Note: the PDK is modified. The flow below ran on ASAP7 with modified .lib files, in which the cells' delays, pin capacitances and power were randomly rescaled. The results are therefore not those of the original ASAP7. The other PDK files (.lef, .gds, wire RC) are unchanged.

<file path="config.mk">
export PLATFORM = asap7
export DESIGN_NAME = stepper_phase_sequencer
export DESIGN_NICKNAME = d
export VERILOG_FILES = /design/src/rtl/stepper_phase_sequencer.sv
export SDC_FILE = /design/constraint.sdc
export NUM_CORES = 1
export LEC_CHECK = 0
export BUFFER_PORTS_ARGS = -buffer_cell BUFx4_ASAP7_75t_R
export CAP_MARGIN = 20
export CORE_UTILIZATION = 30
export CORNER = TC
export CTS_BUF_LIST = BUFx16f_ASAP7_75t_R
export DETAILED_ROUTE_END_ITERATION = 6
export GPL_TIMING_DRIVEN = 0
export MAX_ROUTING_LAYER = M5
export PLACE_DENSITY = 0.58
export SYNTH_ARGS = -nofsm -noshare
export SYNTH_HDL_FRONTEND = slang
export SYNTH_SLANG_ARGS = --single-unit
export TC_NLDM_LIB_FILES = /design/modified/asap7sc7p5t_AO_RVT_TT_nldm_211120.lib /design/modified/asap7sc7p5t_INVBUF_RVT_TT_nldm_220122.lib /design/modified/asap7sc7p5t_OA_RVT_TT_nldm_211120.lib /design/modified/asap7sc7p5t_SIMPLE_RVT_TT_nldm_211120.lib /design/modified/asap7sc7p5t_SEQ_RVT_TT_nldm_220123.lib
export TNS_END_PERCENT = 20
</file>
<file path="constraint.sdc">
# times in ps, capacitances in fF
create_clock -name clk_clk -period 360 [get_ports clk_clk]
set_input_delay 18 -clock clk_clk [delete_from_list [all_inputs] [get_ports clk_clk]]
set_output_delay 18 -clock clk_clk [all_outputs]
set_load 5 [all_outputs]
</file>
<file path="src/rtl/stepper_phase_sequencer.sv">
// Stepper motor phase sequencer: runs a counted move of full or half steps at a fixed
// step period, drives a registered 4-coil pattern and tracks signed absolute position.
module stepper_phase_sequencer #(
  parameter int unsigned COUNT_W  = 16,
  parameter int unsigned PERIOD_W = 24
) (
  input  logic                clk_clk,
  input  logic                reset_reset_n,
  input  logic                start_i,
  input  logic                stop_i,
  input  logic                dir_i,
  input  logic                half_i,
  input  logic                hold_i,
  input  logic [COUNT_W-1:0]  steps_i,
  input  logic [PERIOD_W-1:0] period_i,
  output logic [3:0]          coil_o,
  output logic                busy_o,
  output logic                done_o,
  output logic [15:0]         pos_o,
  output logic [COUNT_W-1:0]  remaining_o
);

  localparam logic [1:0] StIdle = 2'd0;
  localparam logic [1:0] StRun  = 2'd1;
  localparam logic [1:0] StDone = 2'd2;

  logic [1:0]          state_q, state_d;
  logic [2:0]          phase_q, phase_d;
  logic [15:0]         pos_q, pos_d;
  logic [COUNT_W-1:0]  remaining_q, remaining_d;
  logic [PERIOD_W-1:0] period_q, period_d;
  logic [PERIOD_W-1:0] per_cnt_q, per_cnt_d;
  logic                dir_q, dir_d;
  logic                half_q, half_d;
  logic [3:0]          coil_q, coil_d;
  logic [2:0]          step_inc;

  // Coil pattern {B',A',B,A} for each of the eight half-step phases.
  function automatic logic [3:0] coil_lut(input logic [2:0] ph);
    logic [3:0] c;
    unique case (ph)
      3'd0: c = 4'b0001;
      3'd1: c = 4'b0011;
      3'd2: c = 4'b0010;
      3'd3: c = 4'b0110;
      3'd4: c = 4'b0100;
      3'd5: c = 4'b1100;
      3'd6: c = 4'b1000;
      3'd7: c = 4'b1001;
      default: c = 4'b0000;
    endcase
    return c;
  endfunction

  assign step_inc = half_q ? 3'd1 : 3'd2;

  // Next-state: move start/latch, period countdown, stepping and abort.
  always_comb begin
    state_d     = state_q;
    phase_d     = phase_q;
    pos_d       = pos_q;
    remaining_d = remaining_q;
    period_d    = period_q;
    per_cnt_d   = per_cnt_q;
    dir_d       = dir_q;
    half_d      = half_q;
    unique case (state_q)
      StIdle: begin
        if (start_i && !stop_i) begin
          dir_d       = dir_i;
          half_d      = half_i;
          // A period below 2 would leave no room for the reload cycle.
          period_d    = (period_i < PERIOD_W'(2)) ? PERIOD_W'(2) : period_i;
          per_cnt_d   = period_d - PERIOD_W'(1);
          remaining_d = steps_i;
          state_d     = (steps_i == '0) ? StDone : StRun;
        end
      end
      StRun: begin
        if (stop_i) begin
          // Abort wins over a coincident period expiry.
          state_d = StIdle;
        end else if (per_cnt_q == '0) begin
          per_cnt_d   = period_q - PERIOD_W'(1);
          phase_d     = dir_q ? (phase_q + step_inc) : (phase_q - step_inc);
          pos_d       = dir_q ? (pos_q + 16'd1) : (pos_q - 16'd1);
          remaining_d = remaining_q - COUNT_W'(1);
          if (remaining_q == COUNT_W'(1)) state_d = StDone;
        end else begin
          per_cnt_d = per_cnt_q - PERIOD_W'(1);
        end
      end
      StDone: state_d = StIdle;
      default: state_d = StIdle;
    endcase
  end

  // Coil drive lags the phase index by one cycle; de-energised when idle without hold.
  always_comb begin
    coil_d = 4'b0000;
    if (state_q == StRun || hold_i) coil_d = coil_lut(phase_q);
  end

  // State registers with synchronous active-low reset.
  always_ff @(posedge clk_clk) begin
    if (!reset_reset_n) begin
      state_q     <= StIdle;
      phase_q     <= 3'd0;
      pos_q       <= 16'd0;
      remaining_q <= '0;
      period_q    <= '0;
      per_cnt_q   <= '0;
      dir_q       <= 1'b0;
      half_q      <= 1'b0;
      coil_q      <= 4'b0000;
    end else begin
      state_q     <= state_d;
      phase_q     <= phase_d;
      pos_q       <= pos_d;
      remaining_q <= remaining_d;
      period_q    <= period_d;
      per_cnt_q   <= per_cnt_d;
      dir_q       <= dir_d;
      half_q      <= half_d;
      coil_q      <= coil_d;
    end
  end

  assign coil_o      = coil_q;
  assign busy_o      = (state_q == StRun);
  assign done_o      = (state_q == StDone);
  assign pos_o       = pos_q;
  assign remaining_o = remaining_q;

endmodule

</file>
<file path="asap7_excerpts/config.mk">
# Some lines of asap7/config.mk
# The design's config.mk overrides what is set with ?=.
export DONT_USE_CELLS          = *x1p*_ASAP7* *xp*_ASAP7*
export DONT_USE_CELLS          += SDF* ICG*
export IO_PLACER_H             ?= M4
export IO_PLACER_V             ?= M5
export PLACE_DENSITY ?= 0.60
export MIN_ROUTING_LAYER       ?= M2
export MIN_CLK_ROUTING_LAYER   ?= M4
export MAX_ROUTING_LAYER       ?= M7
</file>
<file path="asap7_excerpts/tech.lef">
# Some lines of asap7/lef/asap7_tech_1x_201209.lef
LAYER M2
  TYPE ROUTING ;
  DIRECTION HORIZONTAL ;
  WIDTH 0.018 ;
  PITCH 0.045 0.036 ;
END M2
LAYER M3
  TYPE ROUTING ;
  DIRECTION VERTICAL ;
  PITCH 0.036 ;
  WIDTH 0.018 ;
END M3
LAYER M4
  TYPE ROUTING ;
  DIRECTION HORIZONTAL ;
  PITCH 0.048 ;
  WIDTH 0.024 ;
END M4
LAYER M5
  TYPE ROUTING ;
  DIRECTION VERTICAL ;
  PITCH 0.048 ;
  WIDTH 0.024 ;
END M5
LAYER M6
  TYPE ROUTING ;
  DIRECTION HORIZONTAL ;
  PITCH 0.064 ;
  WIDTH 0.032 ;
END M6
LAYER M7
  TYPE ROUTING ;
  DIRECTION VERTICAL ;
  PITCH 0.064 ;
  WIDTH 0.032 ;
  TYPE ROUTING ;
  DIRECTION VERTICAL ;
END M7
# Some lines of asap7/lef/asap7sc7p5t_28_R_1x_220121a.lef
SITE asap7sc7p5t
  CLASS CORE ;
  SIZE 0.054 BY 0.270 ;
END asap7sc7p5t
</file>
<file path="asap7_excerpts/setRC.tcl">
# Some lines of asap7/setRC.tcl
# Resistance in kohm and capacitance in fF, per um of wire. Final timing uses extracted values instead.
set_layer_rc -layer M2 -resistance 4.62311E-02 -capacitance 1.84542E-01
set_layer_rc -layer M3 -resistance 3.63251E-02 -capacitance 1.53955E-01
set_layer_rc -layer M4 -resistance 2.03083E-02 -capacitance 1.89434E-01
set_layer_rc -layer M5 -resistance 1.93005E-02 -capacitance 1.71593E-01
set_layer_rc -layer M6 -resistance 1.18619E-02 -capacitance 1.76146E-01
set_layer_rc -layer M7 -resistance 1.25311E-02 -capacitance 1.47030E-01
set_wire_rc -signal -resistance 3.23151E-02 -capacitance 1.73323E-01
set_wire_rc -clock -resistance 5.13971E-02 -capacitance 1.44549E-01
</file>
<file path="asap7_excerpts/modified/cells.lib">
/* modified .lib: these are not the original PDK's values */
/* An excerpt, not the whole library; the values are the modified ones that the flow read. Cells:
   for some kinds of gate, the type with the most total area after synthesis of the first run. Some
   cells of the worst setup path after layout of the first run are included. Delay tables are given
   for some arcs of that path, cut to the rows and columns near its slews and loads. Of an arc's
   conditions, only those that set its delay on the path are kept. Further tables are examples, with
   their first few index points only. All files have the units and conditions of the first. Other
   cells, attributes and tables are omitted. */
/* /design/modified/asap7sc7p5t_AO_RVT_TT_nldm_211120.lib (modified) */
library (asap7sc7p5t_AO_RVT_TT_nldm_211120) {
  delay_model : table_lookup;
  capacitive_load_unit (1,ff);
  leakage_power_unit : "1pW";
  time_unit : "1ps";
  voltage_unit : "1V";
  nom_voltage : 0.7;
  lu_table_template (delay_template_7x7_x1) {
    variable_1 : input_net_transition;
    variable_2 : total_output_net_capacitance;
  }
  power_lut_template (power_template_7x7_x1) {
    variable_1 : input_transition_time;
    variable_2 : total_output_net_capacitance;
  }
  cell (AO21x1_ASAP7_75t_R) {
    area : 0.08748;
    leakage_power () {
      value : 134.68;
    }
    pin (Y) {
      direction : output;
      function : "(A1 * A2) + (B)";
      max_capacitance : 46.08;
      internal_power () {
        related_pin : "B";
        when : "(!A1 * !A2)";
        rise_power (power_template_7x7_x1) {
          index_1 ("5, 10");
          index_2 ("0.72, 1.44");
          values ( \
            "0.0879326, 0.0914596", \
            "0.0843134, 0.0876412" \
          );
        }
      }
    }
    pin (A1) {
      direction : input;
      capacitance : 0.706152;
    }
    pin (A2) {
      direction : input;
      capacitance : 0.723925;
    }
    pin (B) {
      direction : input;
      capacitance : 0.724836;
    }
  }
  cell (AOI21x1_ASAP7_75t_R) {
    area : 0.11664;
    pin (Y) {
      direction : output;
      function : "(!A1 * !B) + (!A2 * !B)";
      max_capacitance : 23.04;
      timing () {
        related_pin : "A2";
        timing_sense : negative_unate;
        timing_type : combinational;
        cell_rise (delay_template_7x7_x1) {
          index_1 ("5, 10");
          index_2 ("0.36, 0.72");
          values ( \
            "7.05302, 8.20272", \
            "8.164, 9.29976" \
          );
        }
      }
    }
    pin (A1) {
      direction : input;
      capacitance : 1.4129;
    }
    pin (A2) {
      direction : input;
      capacitance : 1.22338;
    }
    pin (B) {
      direction : input;
      capacitance : 1.44065;
    }
  }
}
/* /design/modified/asap7sc7p5t_INVBUF_RVT_TT_nldm_220122.lib (modified) */
library (asap7sc7p5t_INVBUF_RVT_TT_nldm_211120) {
  lu_table_template (delay_template_7x7_x1) {
    variable_1 : input_net_transition;
    variable_2 : total_output_net_capacitance;
  }
  cell (BUFx2_ASAP7_75t_R) {
    area : 0.0729;
    leakage_power () {
      value : 100.955;
    }
    pin (Y) {
      direction : output;
      function : "A";
      max_capacitance : 92.16;
    }
    pin (A) {
      direction : input;
      capacitance : 0.673192;
    }
  }
  cell (BUFx4f_ASAP7_75t_R) {
    area : 0.11664;
    pin (Y) {
      direction : output;
      function : "A";
      max_capacitance : 184.32;
      timing () {
        related_pin : "A";
        timing_sense : positive_unate;
        timing_type : combinational;
        cell_rise (delay_template_7x7_x1) {
          index_1 ("20, 40, 80, 160");
          index_2 ("5.76, 11.52, 23.04");
          values ( \
            "20.2806, 25.2108, 34.6871", \
            "24.5534, 29.5464, 39.1349", \
            "30.3639, 35.359, 44.9257", \
            "38.1803, 43.2825, 52.7705" \
          );
        }
      }
    }
    pin (A) {
      direction : input;
      capacitance : 1.26528;
    }
  }
  cell (INVx1_ASAP7_75t_R) {
    area : 0.04374;
    leakage_power () {
      value : 60.879;
    }
    pin (Y) {
      direction : output;
      function : "!A";
      max_capacitance : 46.08;
    }
    pin (A) {
      direction : input;
      capacitance : 0.551736;
    }
  }
  cell (INVx4_ASAP7_75t_R) {
    area : 0.08748;
    pin (Y) {
      direction : output;
      function : "!A";
      max_capacitance : 184.32;
      timing () {
        related_pin : "A";
        timing_sense : negative_unate;
        timing_type : combinational;
        cell_fall (delay_template_7x7_x1) {
          index_1 ("80, 160");
          index_2 ("5.76, 11.52");
          values ( \
            "28.8077, 40.9306", \
            "37.8211, 54.5079" \
          );
        }
      }
    }
    pin (A) {
      direction : input;
      capacitance : 2.07944;
    }
  }
}
/* /design/modified/asap7sc7p5t_OA_RVT_TT_nldm_211120.lib (modified) */
library (asap7sc7p5t_OA_RVT_TT_nldm_211120) {
  lu_table_template (delay_template_7x7_x1) {
    variable_1 : input_net_transition;
    variable_2 : total_output_net_capacitance;
  }
  cell (OA211x2_ASAP7_75t_R) {
    area : 0.11664;
    leakage_power () {
      value : 125.172;
    }
    pin (Y) {
      direction : output;
      function : "(A1 * B * C) + (A2 * B * C)";
      max_capacitance : 92.16;
      timing () {
        related_pin : "A1";
        timing_sense : positive_unate;
        timing_type : combinational;
        cell_rise (delay_template_7x7_x1) {
          index_1 ("5, 10");
          index_2 ("1.44, 2.88, 5.76");
          values ( \
            "25.5282, 29.5909, 36.374", \
            "26.8955, 30.9633, 37.7383" \
          );
        }
      }
    }
    pin (A1) {
      direction : input;
      capacitance : 0.571068;
    }
    pin (A2) {
      direction : input;
      capacitance : 0.604782;
    }
    pin (B) {
      direction : input;
      capacitance : 0.46076;
    }
    pin (C) {
      direction : input;
      capacitance : 0.473211;
    }
  }
}
/* /design/modified/asap7sc7p5t_SIMPLE_RVT_TT_nldm_211120.lib (modified) */
library (asap7sc7p5t_SIMPLE_RVT_TT_nldm_211120) {
  lu_table_template (delay_template_7x7_x1) {
    variable_1 : input_net_transition;
    variable_2 : total_output_net_capacitance;
  }
  power_lut_template (power_template_7x7_x1) {
    variable_1 : input_transition_time;
    variable_2 : total_output_net_capacitance;
  }
  cell (AND2x2_ASAP7_75t_R) {
    area : 0.08748;
    leakage_power () {
      value : 142.297;
    }
    pin (Y) {
      direction : output;
      function : "(A * B)";
      max_capacitance : 92.16;
      timing () {
        related_pin : "A";
        timing_sense : positive_unate;
        timing_type : combinational;
        cell_rise (delay_template_7x7_x1) {
          index_1 ("5, 10, 20");
          index_2 ("1.44, 2.88");
          values ( \
            "13.7351, 16.2679", \
            "14.5913, 17.1164", \
            "16.2231, 18.7438" \
          );
        }
      }
    }
    pin (A) {
      direction : input;
      capacitance : 0.517159;
    }
    pin (B) {
      direction : input;
      capacitance : 0.563165;
    }
  }
  cell (FAx1_ASAP7_75t_R) {
    area : 0.20412;
    leakage_power () {
      value : 154.898;
    }
    pin (CON) {
      direction : output;
      function : "(!A * !B) + (!A * !CI) + (!B * !CI)";
      max_capacitance : 46.08;
      timing () {
        related_pin : "A";
        timing_sense : negative_unate;
        timing_type : combinational;
        cell_rise (delay_template_7x7_x1) {
          index_1 ("5, 10, 20");
          index_2 ("0.72, 1.44");
          values ( \
            "21.9551, 28.3955", \
            "23.7839, 30.2858", \
            "27.0563, 33.55" \
          );
        }
      }
    }
    pin (SN) {
      direction : output;
      function : "(A * B * !CI) + (A * !B * CI) + (!A * B * CI) + (!A * !B * !CI)";
      max_capacitance : 46.08;
    }
    pin (A) {
      direction : input;
      capacitance : 1.62599;
    }
    pin (B) {
      direction : input;
      capacitance : 1.77707;
    }
    pin (CI) {
      direction : input;
      capacitance : 1.33007;
    }
  }
  cell (NAND2x1_ASAP7_75t_R) {
    area : 0.08748;
    leakage_power () {
      value : 80.2872;
    }
    pin (Y) {
      direction : output;
      function : "(!A) + (!B)";
      max_capacitance : 46.08;
      internal_power () {
        related_pin : "B";
        rise_power (power_template_7x7_x1) {
          index_1 ("5, 10");
          index_2 ("0.72, 1.44");
          values ( \
            "0.112459, 0.116933", \
            "0.108035, 0.11154" \
          );
        }
      }
    }
    pin (A) {
      direction : input;
      capacitance : 0.990183;
    }
    pin (B) {
      direction : input;
      capacitance : 0.990331;
    }
  }
  cell (NAND3x1_ASAP7_75t_R) {
    area : 0.16038;
    pin (Y) {
      direction : output;
      function : "(!A) + (!B) + (!C)";
      max_capacitance : 46.08;
      timing () {
        related_pin : "B";
        timing_sense : negative_unate;
        timing_type : combinational;
        cell_fall (delay_template_7x7_x1) {
          index_1 ("10, 20, 40, 80");
          index_2 ("0.72, 1.44, 2.88");
          values ( \
            "6.95903, 8.43395, 11.3156", \
            "8.30004, 10.0066, 13.078", \
            "10.1548, 12.2888, 15.8859", \
            "12.291, 15.1887, 19.9348" \
          );
        }
      }
    }
    pin (A) {
      direction : input;
      capacitance : 1.29358;
    }
    pin (B) {
      direction : input;
      capacitance : 1.26033;
    }
    pin (C) {
      direction : input;
      capacitance : 1.208;
    }
  }
  cell (NOR2x1_ASAP7_75t_R) {
    area : 0.08748;
    leakage_power () {
      value : 113.247;
    }
    pin (Y) {
      direction : output;
      function : "(!A * !B)";
      max_capacitance : 46.08;
      timing () {
        related_pin : "A";
        timing_sense : negative_unate;
        timing_type : combinational;
        cell_rise (delay_template_7x7_x1) {
          index_1 ("5, 10, 20");
          index_2 ("0.72, 1.44");
          values ( \
            "7.78677, 10.1407", \
            "9.04829, 11.4208", \
            "11.0512, 13.6912" \
          );
        }
      }
    }
    pin (A) {
      direction : input;
      capacitance : 0.981333;
    }
    pin (B) {
      direction : input;
      capacitance : 0.996836;
    }
  }
  cell (OR4x1_ASAP7_75t_R) {
    area : 0.10206;
    leakage_power () {
      value : 79.0559;
    }
    pin (Y) {
      direction : output;
      function : "(A) + (B) + (C) + (D)";
      max_capacitance : 46.08;
      timing () {
        related_pin : "B";
        timing_sense : positive_unate;
        timing_type : combinational;
        cell_fall (delay_template_7x7_x1) {
          index_1 ("10, 20");
          index_2 ("1.44, 2.88, 5.76, 11.52");
          values ( \
            "27.9981, 32.6807, 40.5167, 54.5193", \
            "29.539, 34.221, 42.0632, 56.056" \
          );
        }
      }
    }
    pin (A) {
      direction : input;
      capacitance : 0.620022;
    }
    pin (B) {
      direction : input;
      capacitance : 0.573929;
    }
    pin (C) {
      direction : input;
      capacitance : 0.569688;
    }
    pin (D) {
      direction : input;
      capacitance : 0.589921;
    }
  }
  cell (XNOR2x2_ASAP7_75t_R) {
    area : 0.16038;
    leakage_power () {
      value : 276.748;
    }
    pin (Y) {
      direction : output;
      function : "(A * B) + (!A * !B)";
      max_capacitance : 92.16;
    }
    pin (A) {
      direction : input;
      capacitance : 0.84621;
    }
    pin (B) {
      direction : input;
      capacitance : 0.818103;
    }
  }
  cell (XOR2x2_ASAP7_75t_R) {
    area : 0.16038;
    pin (Y) {
      direction : output;
      function : "(A * !B) + (!A * B)";
      max_capacitance : 92.16;
      timing () {
        related_pin : "B";
        timing_sense : positive_unate;
        timing_type : combinational;
        when : "!A";
        cell_fall (delay_template_7x7_x1) {
          index_1 ("10, 20, 40");
          index_2 ("1.44, 2.88");
          values ( \
            "20.7383, 23.4506", \
            "22.7256, 25.4402", \
            "26.4003, 29.1238" \
          );
        }
      }
    }
    pin (A) {
      direction : input;
      capacitance : 0.801128;
    }
    pin (B) {
      direction : input;
      capacitance : 0.845667;
    }
  }
}
/* /design/modified/asap7sc7p5t_SEQ_RVT_TT_nldm_220123.lib (modified) */
library (asap7sc7p5t_SEQ_RVT_TT_nldm_220123) {
  lu_table_template (delay_template_7x7) {
    variable_1 : input_net_transition;
    variable_2 : total_output_net_capacitance;
  }
  power_lut_template (passive_power_template_7x1) {
    variable_1 : input_transition_time;
  }
  cell (DFFHQNx1_ASAP7_75t_R) {
    area : 0.2916;
    leakage_power () {
      value : 284.874;
    }
    pin (QN) {
      direction : output;
      function : "IQN";
      max_capacitance : 46.08;
      timing () {
        related_pin : "CLK";
        timing_sense : non_unate;
        timing_type : rising_edge;
        cell_rise (delay_template_7x7) {
          index_1 ("5, 10, 20");
          index_2 ("2.88, 5.76, 11.52");
          values ( \
            "51.3376, 62.7821, 83.108", \
            "52.8279, 64.2709, 84.5968", \
            "55.6305, 67.0744, 87.4001" \
          );
        }
      }
    }
    pin (CLK) {
      direction : input;
      capacitance : 0.526957;
      internal_power () {
        when : "(!D * !QN)";
        fall_power (passive_power_template_7x1) {
          index_1 ("5, 10, 20");
          values ( \
            "0.614006, 0.610333, 0.604021" \
          );
        }
      }
    }
    pin (D) {
      direction : input;
      capacitance : 0.620292;
    }
    ff (IQN,IQNN) {
      clocked_on : "CLK";
      next_state : "!D";
    }
  }
}
</file>
# results with the modified .lib
# Word level (Yosys, flattened, before mapping)
# Memory sizes are Yosys's and may differ from the RTL's. A register that Yosys moved wholly into a read port is not among the register bits.
# Cells that the tools add are included.
[totals]
ff_bits = 87
rom_bits = 32
in_bits = 47
output_inout_bits = 38
elab_cells = 59
n_memories = 1
[classes]
n_addsub = 8
order_cmp = 1
n_eq_ne = 8
muxes = 18
bitwise = 1
n_reduce_logical = 14
[memory_table]
columns = ["name", "depth", "width", "read_ports", "rd_clocked_by_memory_dff", "write_ports", "line", "source"]
rows = [
  ["(name not given)", 8, 4, 1, 1, 0, "41", "unique case (ph)"],
]
[ops]
columns = ["operator", "n"]
rows = [
  ["two-way mux 24 bit", 4],
  ["subtractor 24 x 1 -> 24 bit, second input constant", 3],
  ["two-way mux 16 bit", 4],
  ["one-hot mux 24 bit (2 select lines)", 1],
  ["one-hot mux 16 bit (2 select lines)", 1],
  ["subtractor 16 x 1 -> 16 bit, second input constant", 2],
  ["logical NOT 24 bit", 1],
  ["< comparator 24 x 2 -> 1 bit, second input constant", 1],
  ["adder 16 x 1 -> 16 bit, second input constant", 1],
  ["== test 16 x 1 -> 1 bit, second input constant", 1],
  ["logical NOT 16 bit", 1],
  ["two-way mux 2 bit", 6],
  ["AND reduction 3 bit", 3],
  ["!= test 3 x 2 -> 1 bit, second input constant", 2],
  ["!= test 2 bit, second input constant", 2],
  ["one-hot mux 2 bit (2 select lines)", 1],
  ["AND reduction 2 bit", 2],
  ["AND reduction 4 bit", 1],
  ["adder 3 x 2 -> 3 bit", 1],
  ["two-way mux 3 bit", 1],
  ["subtractor 3 x 2 -> 3 bit", 1],
  ["== test 2 x 1 -> 1 bit, second input constant", 1],
  ["== test 2 bit, second input constant", 1],
  ["logical NOT 1 bit", 2],
  ["other kinds (6)", 6],
]

# Longest topological paths before layout
# Gate-level depths: netlist of the first run.
[logic_depth]
ltp_word = 5
mapped_depth = 10

# Least setup slack after synthesis of the first run
# Ideal clock, no wire load.
[synth_timing]
path_type = "reg2reg"
from = "reg dir_q"
to = "reg pos_q[12], in the netlist pos_o[12]"
setup_ps = 11.1
arrival_ps = 329.4
t_required_ps = 348.9
slack_ps = 19.6
path_stages_with_launch = 11
cell_sequence = "DFFHQNx1 > INVx2 > FAx1 > INVx1 > OR4x1 > OA31x2 > AO21x1 > OR4x1 > AO21x1 > XNOR2x2 > AND2x2"
[synth_between]
elab_chain_len = 1
[synth_rtl]
columns = ["item", "line", "source"]
rows = [
  ["start: declaration", "33", "logic dir_q, dir_d;"],
  ["start signal: assignment", "123", "dir_q <= dir_d;"],
  ["two-way mux 16 bit", "86", "pos_d = dir_q ? (pos_q + 16'd1) : (pos_q - 16'd1);"],
  ["end signal: assignment", "119", "pos_q <= pos_d;"],
  ["end: declaration", "29", "logic [15:0] pos_q, pos_d;"],
]
# Every way passes these cells.
# A chain may end at the register's enable or synchronous reset.

# Worst setup path in the final report of the first run
[layout_timing]
from = "reg state_q[0]"
to = "reg per_cnt_q[16]"
[layout_between]
elab_chain_len = 3
[layout_rtl]
columns = ["item", "line", "source"]
rows = [
  ["start: declaration", "27", "logic [1:0] state_q, state_d;"],
  ["start signal: assignment", "107", "state_q <= StIdle;"],
  ["start signal: assignment", "117", "state_q <= state_d;"],
  ["== test 2 x 1 -> 1 bit / logical NOT 2 bit (equally long branches)", "67", "unique case (state_q)"],
  ["!= test 2 bit (no source line) / nonzero test 2 bit (equally long branches)", "--", ""],
  ["AND reduction 3 bit (no source line)", "--", ""],
  ["end signal: assignment", "122", "per_cnt_q <= per_cnt_d;"],
  ["end: declaration", "32", "logic [PERIOD_W-1:0] per_cnt_q, per_cnt_d;"],
]
# Parallel ways exist; a longest one is shown, timed or not.

# Use of the excerpt's cells after synthesis of the first run
[synth_cell_usage]
columns = ["cell", "n", "area_um2"]
rows = [
  ["DFFHQNx1", 91, 26.536],
  ["AO21x1", 58, 5.074],
  ["NAND2x1", 46, 4.024],
  ["INVx1", 91, 3.980],
  ["AND2x2", 44, 3.849],
  ["OA211x2", 33, 3.849],
  ["XNOR2x2", 20, 3.208],
  ["OR4x1", 30, 3.062],
  ["BUFx2", 41, 2.989],
  ["AOI21x1", 20, 2.333],
  ["NOR2x1", 18, 1.575],
  ["XOR2x2", 8, 1.283],
  ["NAND3x1", 4, 0.642],
  ["FAx1", 2, 0.408],
  ["INVx4", 2, 0.175],
  ["BUFx4f", 1, 0.117],
  ["other types (25)", 222, 25.019],
  ["all cells", 731, 88.122],
]

# Slew, load and delay along the final worst setup path of the first run
# Extracted parasitics: loads include the wires, and delays are computed at the effective capacitance, not at the whole load.
[layout_launch]
path_type = "reg2reg"
launch_clock_arrival_ps = 41.5
[layout_arcs]
columns = ["cell", "pins", "edges", "input_wire_delay_ps", "input_slew_ps", "fanout", "load_cap_fF", "arc_delay_ps"]
rows = [
  ["DFFHQNx1", "CLK->QN", "rise->rise", 0.0, 11.0, 9, 9.79, 77.4],
  ["INVx4", "A->Y", "rise->fall", 2.4, 86.4, 6, 6.33, 30.5],
  ["NAND2x2", "B->Y", "fall->rise", 0.5, 36.8, 9, 10.14, 25.7],
  ["BUFx4f", "A->Y", "rise->rise", 3.0, 45.0, 10, 11.79, 29.2],
  ["AO21x1", "A2->Y", "rise->rise", 1.8, 27.5, 2, 3.07, 26.2],
  ["NAND3x1", "B->Y", "rise->fall", 0.3, 25.5, 2, 1.34, 10.3],
  ["OR4x1", "B->Y", "fall->fall", 0.1, 12.1, 5, 4.50, 37.1],
  ["BUFx3", "A->Y", "fall->fall", 0.4, 29.7, 10, 7.92, 27.1],
  ["OR5x1", "D->Y", "fall->fall", 0.9, 19.7, 1, 1.09, 35.5],
  ["XOR2x2", "B->Y", "fall->fall", 0.1, 13.5, 1, 1.27, 21.1],
  ["AOI21x1", "A2->Y", "fall->rise", 0.1, 8.5, 1, 0.66, 8.8],
]
[layout_capture]
arrival_ps = 380.1
t_required_ps = 388.7
slack_ps = 8.6

# results with the modified .lib
==> flow_summary.yaml, run 1 <==
setup_path:
  cpPeakStageDelay_ps: 77
  rr_startpoint: "state_q[0]"
  start_kind: "flop"
  crit_required_ps: 389
  crit_arrival_ps: 380
  r2r_end: "per_cnt_q[16]"
  crit_start: "state_q[0]"
  rrSetupSlack_ps: 9
  r2r_cells: 10
  cp-end-kind: "flop"
  path_class: "reg -> reg"
  crit_slowest_cell: "DFFHQNx1"
  crit_fanout: 10
  path_cells: "INVx4, NAND2x2, BUFx4f, AO21x1, NAND3x1, OR4x1, BUFx3, OR5x1, XOR2x2, AOI21x1"
  endpoint: "per_cnt_q[16]"
yosys:
  synth_comb_area_leader: "simple AND/OR/NAND/NOR gates"
  synth_cells: 731
  yosysSeqAreaShare_pct: 30.1
  synth_compound_area_share_pct: 25.7
  post_synth_fa_ha_maj_area_fraction_pct: 0.463
  syn-num-nets: 780
  synthSimpleGateAreaFrac_pct: 28.6
  ys_types: 41
  synth-xor-area-share_pct: 6.09
  yosys_warnings: 1
  synth-seq-cells: 91
  synthesis.area_sq_um: 88.1
  avgSynthCellArea_sq_um: 0.121
floorplanning:
  die_h_um: 19.1
  die_x_um: 19.1
  core_sq_um: 290
  row_count: 63
  start_util_pct: 30.4
  ioPinCount: 85
  dieArea_sq_um: 366
global_route:
  grt_max_degree: 17
  grt_use_total_pct: 9.74
  grt_pass1_vias: 6410
  grt_overflow_total: 0
  grt_pass1_wl_um: 3430
routing:
  drt_pass1_iterations: 4
  routed_wl_um: 2250
  vias: 6929
  antenna_left: 0
  via_per_inst: 7.23
  dr.first_iter.drc_count: 211
  wl_per_cell_um: 2.35
  drc: 0
power_and_ir_drop:
  p_sw_w: 0.000299
  seq_power_share_pct: 41.4
  comb_power_share_pct: 23.4
  p_total_w: 0.000892
  p_clk_share_pct: 35.2
  peakVddDrop_uv: 3670
  p_int_w: 0.000592
  powerDensity_nw_per_um2: 8530
  p_sw_share_pct: 33.6
  p_leak_nw: 95.4
clock_network:
  clk_pin_slew_ps: 12
  clk_latency_ps: 44
  cts_tree: "built"
  cts_sinks: 91
  cts_root_buf: "BUFx16f"
  numCtsBuffers: 9
  h-tree-depth: 3
  cts.path.max_buffers: 2
sta:
  finalCritPeriodShare_pct: 97.6
  finalClockSkew_ps: 5.57
  clock.fmax_mhz: 2850
  drv_slew: 0
  fin_tns_setup_ps: 0
  period_minus_slack_ps: 351
  whs_ps: 12.2
  finalHoldViolations: 0
  rsz0062_at_grt: "no"
  finalSetupViolCount: 0
  worst_slew_pin_slew_ps: 120
  relSlewSlack_pct: 62.6
min_path:
  hold_path_class: "in -> reg"
placement:
  place.gp.congestion: 0.644
  io_buffers: 84
  dp_hpwl_um: 1720
  placedCellCount: 941
flow_run:
  max_cap_violations: 0
layout:
  drive_gt1_share_pct: 36.9
  n_antenna_cell: 0
  layout.nets: 876
  area_delta_synth_final_pct: 18.6
  final_cell_count_no_fill: 958
status:
  outcome: "complete, no violations"
worst min path at each step:
| stage | slack (ps) | startpoint | endpoint | depth (start not counted) |
|---|---|---|---|---|
| after floorplan | 34 | period_i[0] | period_q[0] | 2 |
| after global placement | 51 | period_q[0] | period_q[0] | 2 |
| after detailed placement | 51 | period_q[0] | period_q[0] | 2 |
| after CTS | 10 | period_i[14] | period_q[14] | 2 |
| after global routing | 10 | period_i[17] | period_q[17] | 2 |
| final | 12 | period_i[0] | period_q[0] | 3 |
what timing repair did:
item	in CTS	in global routing
cloned	0	0
pin swaps	0	1
setup buffers	0	1
setup endpoints to repair	4	3
resized for setup	2	2
hold buffers	0	0
layout by cell type (no fill, tap or decap), types with 3 or more instances in the layout:
cell type,count
INVx1,91
DFFHQNx1,90
BUFx4,84
AO21x1,58
NAND2x1,46
AND2x2,44
BUFx2,41
AND3x1,38
OA211x2,33
OR3x1,31
OR4x1,30
OA21x2,27
AND4x1,21
AOI21x1,20
XNOR2x2,20
NOR2x1,18
OAI21x1,17
OR5x1,12
OR2x2,10
AND5x1,10
AO22x1,9
BUFx16f,9
XOR2x2,8
AO31x2,6
AO221x1,6
BUFx3,5
AOI22x1,5
XNOR2x1,5
AO32x1,5
NAND3x1,4
OA31x2,4
INVx4,3
AOI211x1,3
synth_stat cells, drive strengths merged:
cell / number / area share (%)
OR5: 12 / 1.6
AOI221: 1 / 0.23
NAND3: 4 / 0.73
AO222: 1 / 0.20
AND5: 10 / 1.3
AND3: 38 / 3.8
DFFHQN: 91 / 30
AO21: 58 / 5.8
OAI21: 17 / 2.3
NOR3: 2 / 0.36
NAND2: 47 / 4.7
AO22: 9 / 1.3
INV: 95 / 4.9
AO31: 6 / 1.6
AO221: 6 / 0.99
XOR2: 8 / 1.5
OA31: 4 / 0.99
OA21: 27 / 3.1
OAI22: 1 / 0.17
AND2: 44 / 4.4
XNOR2: 25 / 4.6
BUF: 47 / 4.1
AND4: 21 / 2.4
AOI211: 3 / 0.60
AOI22: 5 / 0.83
NOR2: 18 / 1.8
AO32: 5 / 0.66
OR2: 10 / 0.99
FA: 2 / 0.46
OA211: 33 / 4.4
AOI21: 20 / 2.6
OR3: 31 / 3.1
OR4: 30 / 3.5
sequential cells by signal, summed over array words and instances, names as in the netlist:
name and flops:
coil_o 4, phase_q 3, dir_q 1, per_cnt_q 24
state_q 2, remaining_o 16, half_q 1, period_q 24
pos_o 16
area by class of cell:
| cell class | instances | area, sq um |
|---|---|---|
| Clock inverter | 7 | 1.12 |
| Sequential cell | 91 | 26.6 |
| Tap cell | 126 | 3.67 |
| Multi-Input combinational cell | 498 | 53.7 |
| Buffer | 47 | 3.60 |
| Fill cell | 1421 | 186 |
| Timing Repair Buffer | 85 | 8.66 |
| Inverter | 95 | 4.33 |
| Clock buffer | 9 | 2.89 |
per-stage QoR:
stage	util (%)	worst slack, ps	cell area (sq um)
5_1_grt	36.0	1.69	105
4_1_cts	36.0	5.70	104
2_1_floorplan	-	19.6	88.1
6_report	36.0	8.56	105
3_3_place_gp	34.6	-15.6	100
3_5_place_dp	34.6	-15.2	100
logic make-up (layout without fill, tap and decap cells):
family / Yosys count / after routing
and+or+nand+nor: 267 / 267
DFF: 91 / 91
buffers and inverters: 142 / 243
adders and majority gates: 2 / 2
AOI/OAI and AO/OA: 196 / 196
xor gates and xnor gates: 33 / 33
worst max-delay path: cells and delay by family (launching register included):
family / cells / cell delay, ps
buf+inv: 3 / 87
simple gates: 4 / 109
flops: 1 / 77
compound gates: 2 / 35
xor+xnor: 1 / 21
metal layers:
layer	GRT usage, %	wire length (um)	vias up
M1	-	-	2761
M2	18.1	974	3766
M3	14.3	1040	350
M4	1.99	168	52
M5	1.98	71	0
M6	-	0	0
M7	-	0	-
power groups by stage:
stage	Clock, W	Combinational (W)	Sequential (W)
finish	0.000314	0.000208	0.000369
global route	0.000327	0.000218	0.000370
CTS	0.000318	0.000208	0.000370
detailed placement	0	0.000207	0.000377
global placement	0	0.000207	0.000377
floorplan	0	0.000161	0.000374
Power figures use the tool's default switching activity.
==> run 2: changes to the inputs <==
--- a/config.mk
+++ b/config.mk
@@ -7,13 +7,15 @@
 export LEC_CHECK = 0
 export BUFFER_PORTS_ARGS = -buffer_cell BUFx4_ASAP7_75t_R
 export CAP_MARGIN = 20
+export CELL_PAD_IN_SITES_DETAIL_PLACEMENT = 0
+export CELL_PAD_IN_SITES_GLOBAL_PLACEMENT = 2
 export CORE_UTILIZATION = 30
 export CORNER = TC
 export CTS_BUF_LIST = BUFx16f_ASAP7_75t_R
 export DETAILED_ROUTE_END_ITERATION = 6
 export GPL_TIMING_DRIVEN = 0
 export MAX_ROUTING_LAYER = M5
-export PLACE_DENSITY = 0.58
+export PLACE_DENSITY = 0.77
 export SYNTH_ARGS = -nofsm -noshare
 export SYNTH_HDL_FRONTEND = slang
 export SYNTH_SLANG_ARGS = --single-unit
# results with the modified .lib
==> flow_summary.yaml, run 2 (synthesis gave the netlist of run 1 again) <==
routing:
  wl_m2_um: 1040
  antenna_left: 0
  vias: 7032
  via_per_inst: 7.34
  wl_per_cell_um: 2.44
  routed_wl_um: 2340
  drt_pass1_iterations: 4
  dr.first_iter.drc_count: 126
  wl_m3_um: 1100
  wl_m4_um: 143
  drc: 0
floorplanning:
  core_sq_um: 290
  die_h_um: 19.1
  die_x_um: 19.1
  dieArea_sq_um: 366
  start_util_pct: 30.4
  ioPinCount: 85
  row_count: 63
global_route:
  grt_pass1_vias: 6450
  grt_pass1_wl_um: 3580
  grt_max_degree: 18
  grt_use_total_pct: 10.1
  grt_overflow_total: 0
layout:
  top_regs: "per_cnt_q x24, period_q x24"
  final_common_cell: "INVx1"
  final_cell_mix: "INVx1, DFFHQNx1, BUFx4"
  layout.nets: 876
  area_delta_synth_final_pct: 18.9
  drive_gt1_share_pct: 37.0
  nFillCells: 1473
  n_antenna_cell: 0
power_and_ir_drop:
  powerDensity_nw_per_um2: 8580
  p_leak_nw: 95.7
  p_total_w: 0.000900
  peakVddDrop_uv: 3850
setup_path:
  r2r_cells: 10
  path_class: "reg -> reg"
  cp-end-kind: "flop"
  crit_start: "dir_q"
  crit_required_ps: 391
  endpoint: "pos_o[12]"
  start_kind: "flop"
  crit_arrival_ps: 380
  crit_fanout: 9
  rrSetupSlack_ps: 11
  rr_startpoint: "dir_q"
  r2r_end: "pos_o[12]"
clock_network:
  cts_root_buf: "BUFx16f"
  cts_sinks: 91
  h-tree-depth: 3
  numCtsBuffers: 9
  cts.path.max_buffers: 2
  clk_pin_slew_ps: 13
  clk_latency_ps: 45
  cts_tree: "built"
sta:
  whs_ps: 11.6
  period_minus_slack_ps: 349
  relSlewSlack_pct: 63.9
  finalClockSkew_ps: 5.74
  worst_slew_pin_slew_ps: 115
  finalSetupViolCount: 0
  fin_tns_setup_ps: 0
  finalCritPeriodShare_pct: 97.0
  rsz0062_at_grt: "yes"
  finalHoldViolations: 0
  clock.fmax_mhz: 2860
  drv_slew: 0
status:
  outcome: "complete, no violations"
flow_run:
  max_cap_violations: 0
placement:
  io_buffers: 84
  place.gp.congestion: 0.617
  dp_hpwl_um: 1790
min_path:
  hold_depth: 3
  hold_path_class: "in -> reg"
==> run 2: changes by cell type in the layout (fill, tap and decap cells not counted), sizes merged <==
cell	before	now
CKINVDC	2	3
INV	100	99
==> run 2: power breakdown <==
group          internal (W)  leakage (nW)  switching [W]
logic             0.0000801          65.6       0.000128
registers          0.000351          25.3      0.0000184
clock network      0.000163          4.76       0.000159
==> run 2: repair_timing <==
| action | 4_1_cts | 5_1_grt |
|---|---|---|
| pin swaps | 1 | 0 |
| endpoints found under the setup margin | 4 | 3 |
| gates resized for setup | 3 | 1 |
| hold buffers | 0 | 0 |
| gates cloned | 0 | 0 |
| setup buffers | 0 | 1 |
==> run 2: worst max-delay path, stage by stage (launching register included) <==
cell	delay (ps)
DFFHQNx2	64
INVx4	26
FAx1	41
INVx1	33
OR4x1	36
OA31x2	25
AO21x1	30
OR4x1	30
AO21x1	17
XNOR2x2	21
AND2x2	13
==> run 2: worst min path at each step <==
stage	startpoint	to	slack [ps]
after floorplan	period_i[0]	period_q[0]	34
after global placement	period_q[0]	period_q[0]	51
after detailed placement	period_q[0]	period_q[0]	52
after CTS	period_i[15]	period_q[15]	9
after global routing	period_i[11]	period_q[11]	9
final	period_i[0]	period_q[0]	12
==> run 2: routing by layer <==
metal	part of all wire [%]	up-vias	track usage, %
M7	0	-	-
M6	0	0	-
M5	2.4	0	1.77
M4	6.1	59	1.86
M3	47	326	15.2
M2	44	3885	19.0
M1	-	2762	-
==> run 2: cell type report <==
class | instances | area, sq um | area share, %
tap | 126 | 3.67 | 3.51
timing repair buffer | 85 | 8.66 | 8.26
buffer | 47 | 3.60 | 3.44
sequential | 91 | 26.6 | 25.3
clock inverter | 7 | 1.41 | 1.35
multi-input combinational | 498 | 53.7 | 51.2
clock buffer | 9 | 2.89 | 2.75
inverter | 95 | 4.32 | 4.12
==> run 2: through the flow <==
stage / setup WS [ps] / instances / utilization [%] / instance area [sq um]
after CTS: 6.15 / 957 / 36.1 / 105
after global routing: -0.538 / 958 / 36.1 / 105
after floorplan: 19.6 / 731 / - / 88.1
final: 10.7 / 958 / 36.1 / 105
after detailed placement: -17.3 / 941 / 34.6 / 100
after global placement: -16.7 / 941 / 34.6 / 100
==> run 3: changes to the inputs <==
--- a/config.mk
+++ b/config.mk
@@ -9,13 +9,14 @@
 export CAP_MARGIN = 20
 export CELL_PAD_IN_SITES_DETAIL_PLACEMENT = 0
 export CELL_PAD_IN_SITES_GLOBAL_PLACEMENT = 2
-export CORE_UTILIZATION = 30
+export CORE_ASPECT_RATIO = 0.7
+export CORE_UTILIZATION = 38
 export CORNER = TC
 export CTS_BUF_LIST = BUFx16f_ASAP7_75t_R
 export DETAILED_ROUTE_END_ITERATION = 6
 export GPL_TIMING_DRIVEN = 0
 export MAX_ROUTING_LAYER = M5
-export PLACE_DENSITY = 0.77
+export PLACE_DENSITY_LB_ADDON = 0.1
 export SYNTH_ARGS = -nofsm -noshare
 export SYNTH_HDL_FRONTEND = slang
 export SYNTH_SLANG_ARGS = --single-unit
# results with the modified .lib
==> flow_summary.yaml, run 3 (synthesis gave the netlist of run 1 again) <==
global_route:
  grt_pass1_wl_um: 3590
  grt_pass1_vias: 6507
  grt_max_degree: 14
  grt_use_total_pct: 12.8
  grt_overflow_total: 0
clock_network:
  clk_pin_slew_ps: 11
  cts_tree: "built"
  cts.path.max_buffers: 2
  clk_latency_ps: 44
  cts_sinks: 91
  cts_root_buf: "BUFx16f"
  numCtsBuffers: 9
  h-tree-depth: 3
  hold_buffers: 0
routing:
  wl_m3_um: 991
  vias: 7198
  drt_pass1_iterations: 4
  wl_m2_um: 1170
  wl_per_cell_um: 2.61
  routed_wl_um: 2410
  dr.first_iter.drc_count: 167
  drc: 0
  wl_m4_um: 200
  via_per_inst: 7.78
  antenna_left: 0
sta:
  period_minus_slack_ps: 345
  drv_slew: 0
  finalSetupViolCount: 0
  finalHoldViolations: 0
  setup_ws_ps: 15.4
  finalClockSkew_ps: 4.97
  clock.fmax_mhz: 2900
  rsz0062_at_grt: "no"
  worst_slew_pin_slew_ps: 132
  finalCritPeriodShare_pct: 95.7
  relSlewSlack_pct: 58.9
floorplanning:
  start_util_pct: 39.1
  core_sq_um: 225
  die_x_um: 20.2
  row_count: 46
  die_h_um: 14.7
  dieArea_sq_um: 298
  ioPinCount: 85
layout:
  area_delta_synth_final_pct: 16.8
  top_regs: "per_cnt_q x24, period_q x24"
  final_common_cell: "INVx1"
  layout.nets: 878
  final_cell_mix: "INVx1, DFFHQNx1, BUFx4"
  final_cell_count_no_fill: 925
  n_antenna_cell: 0
  nFillCells: 1201
  final_util_pct: 45.7
  drive_gt1_share_pct: 36.7
setup_path:
  r2r_cells: 10
  crit_family: "simple AND/OR/NAND/NOR gates"
  crit_required_ps: 396
  crit_slowest_cell: "DFFHQNx1"
  r2r_end: "per_cnt_q[21]"
  cp-end-kind: "flop"
  path_class: "reg -> reg"
  rr_startpoint: "state_q[0]"
  crit_fanout: 10
  cp.buffers_inverters: 3
  start_kind: "flop"
  rrSetupSlack_ps: 15
  cp_common_cell: "INVx4"
  path_cells: "INVx4, NAND2x2, INVx4, BUFx6f, AND5x1, OR4x1, OR3x1, OR5x1, OA21x2, OA31x2"
  crit_arrival_ps: 380
  cpPeakStageDelay_ps: 75
  crit_start: "state_q[0]"
power_and_ir_drop:
  p_clk_share_pct: 33.5
  p_total_w: 0.000875
  powerDensity_nw_per_um2: 8490
  comb_power_share_pct: 24.2
  p_leak_nw: 94.9
  p_sw_w: 0.000287
  p_int_w: 0.000587
  seq_power_share_pct: 42.4
  peakVddDrop_uv: 3460
  p_sw_share_pct: 32.8
placement:
  dp_hpwl_um: 1830
  place.gp.congestion: 0.629
  placedCellCount: 907
  io_buffers: 84
  place_ws_ps: -17.1
min_path:
  hold_depth: 3
  hold_path_class: "in -> reg"
  hp-start: "period_i[0]"
  holdPathEnd: "period_q[0]"
status:
  outcome: "complete, no violations"
flow_run:
  max_cap_violations: 0
-- run 3: cell types whose count changed in the layout (fill, tap and decap cells not counted), moves of 2 or more --
cell	before	now
INVx2	0	2
INVx1	91	93
BUFx3	5	7
INVx5	3	1
-- run 3: metrics by stage --
stage | hold WS [ps] | TNS [ps] | cell area (sq um)
after floorplan | 33.9 | 0 | 88.1
after global placement | 51.1 | -44.4 | 99.4
after detailed placement | 51.4 | -45.4 | 99.4
after CTS | 8.45 | 0 | 103
after global routing | 9.04 | 0 | 103
final | 11.4 | 0 | 103
-- run 3: power by group through the flow --
stage / clock network, W / logic [W] / registers, W
floorplan: 0 / 0.000161 / 0.000374
global placement: 0 / 0.000208 / 0.000377
detailed placement: 0 / 0.000209 / 0.000377
CTS: 0.000295 / 0.000210 / 0.000371
global route: 0.000305 / 0.000221 / 0.000371
finish: 0.000293 / 0.000211 / 0.000371
-- run 3: worst min-delay path: stages --
cell    delay, ps
BUFx4          19
AO21x1         16
AND3x1         11
-- run 3: final cells by class --
class | instances | area [sq um] | share of cell area (%)
inverters | 95 | 4.33 | 4.21
well taps | 92 | 2.68 | 2.61
flip-flops and latches | 91 | 26.6 | 25.8
repair buffers | 87 | 8.84 | 8.58
multi-input cells | 498 | 53.7 | 52.2
plain buffers | 47 | 3.60 | 3.50
clock inverters | 6 | 0.365 | 0.354
clock buffers | 9 | 2.89 | 2.80
-- run 3: worst max-delay path by stage --
stage | depth (start not counted) | to
5_1_grt | 11 | pos_o[10]
2_1_floorplan | 10 | pos_o[12]
3_5_place_dp | 10 | pos_o[12]
4_1_cts | 10 | pos_o[12]
3_3_place_gp | 10 | pos_o[12]
6_report | 10 | per_cnt_q[21]
-- run 3: metal layers --
layer | GRT usage (%) | up-vias | part of all wire, %
M5 | 1.82 | 0 | 2.1
M6 | - | 0 | 0
M1 | - | 2765 | -
M3 | 16.5 | 391 | 41
M4 | 3.04 | 52 | 8.3
M2 | 26.5 | 3990 | 49
M7 | - | - | 0
-- run 3: repair_timing --
item,in CTS,in global routing
endpoints found under the setup margin,4,3
setup buffers,0,3
gates resized for setup,3,1
pin swaps,1,1
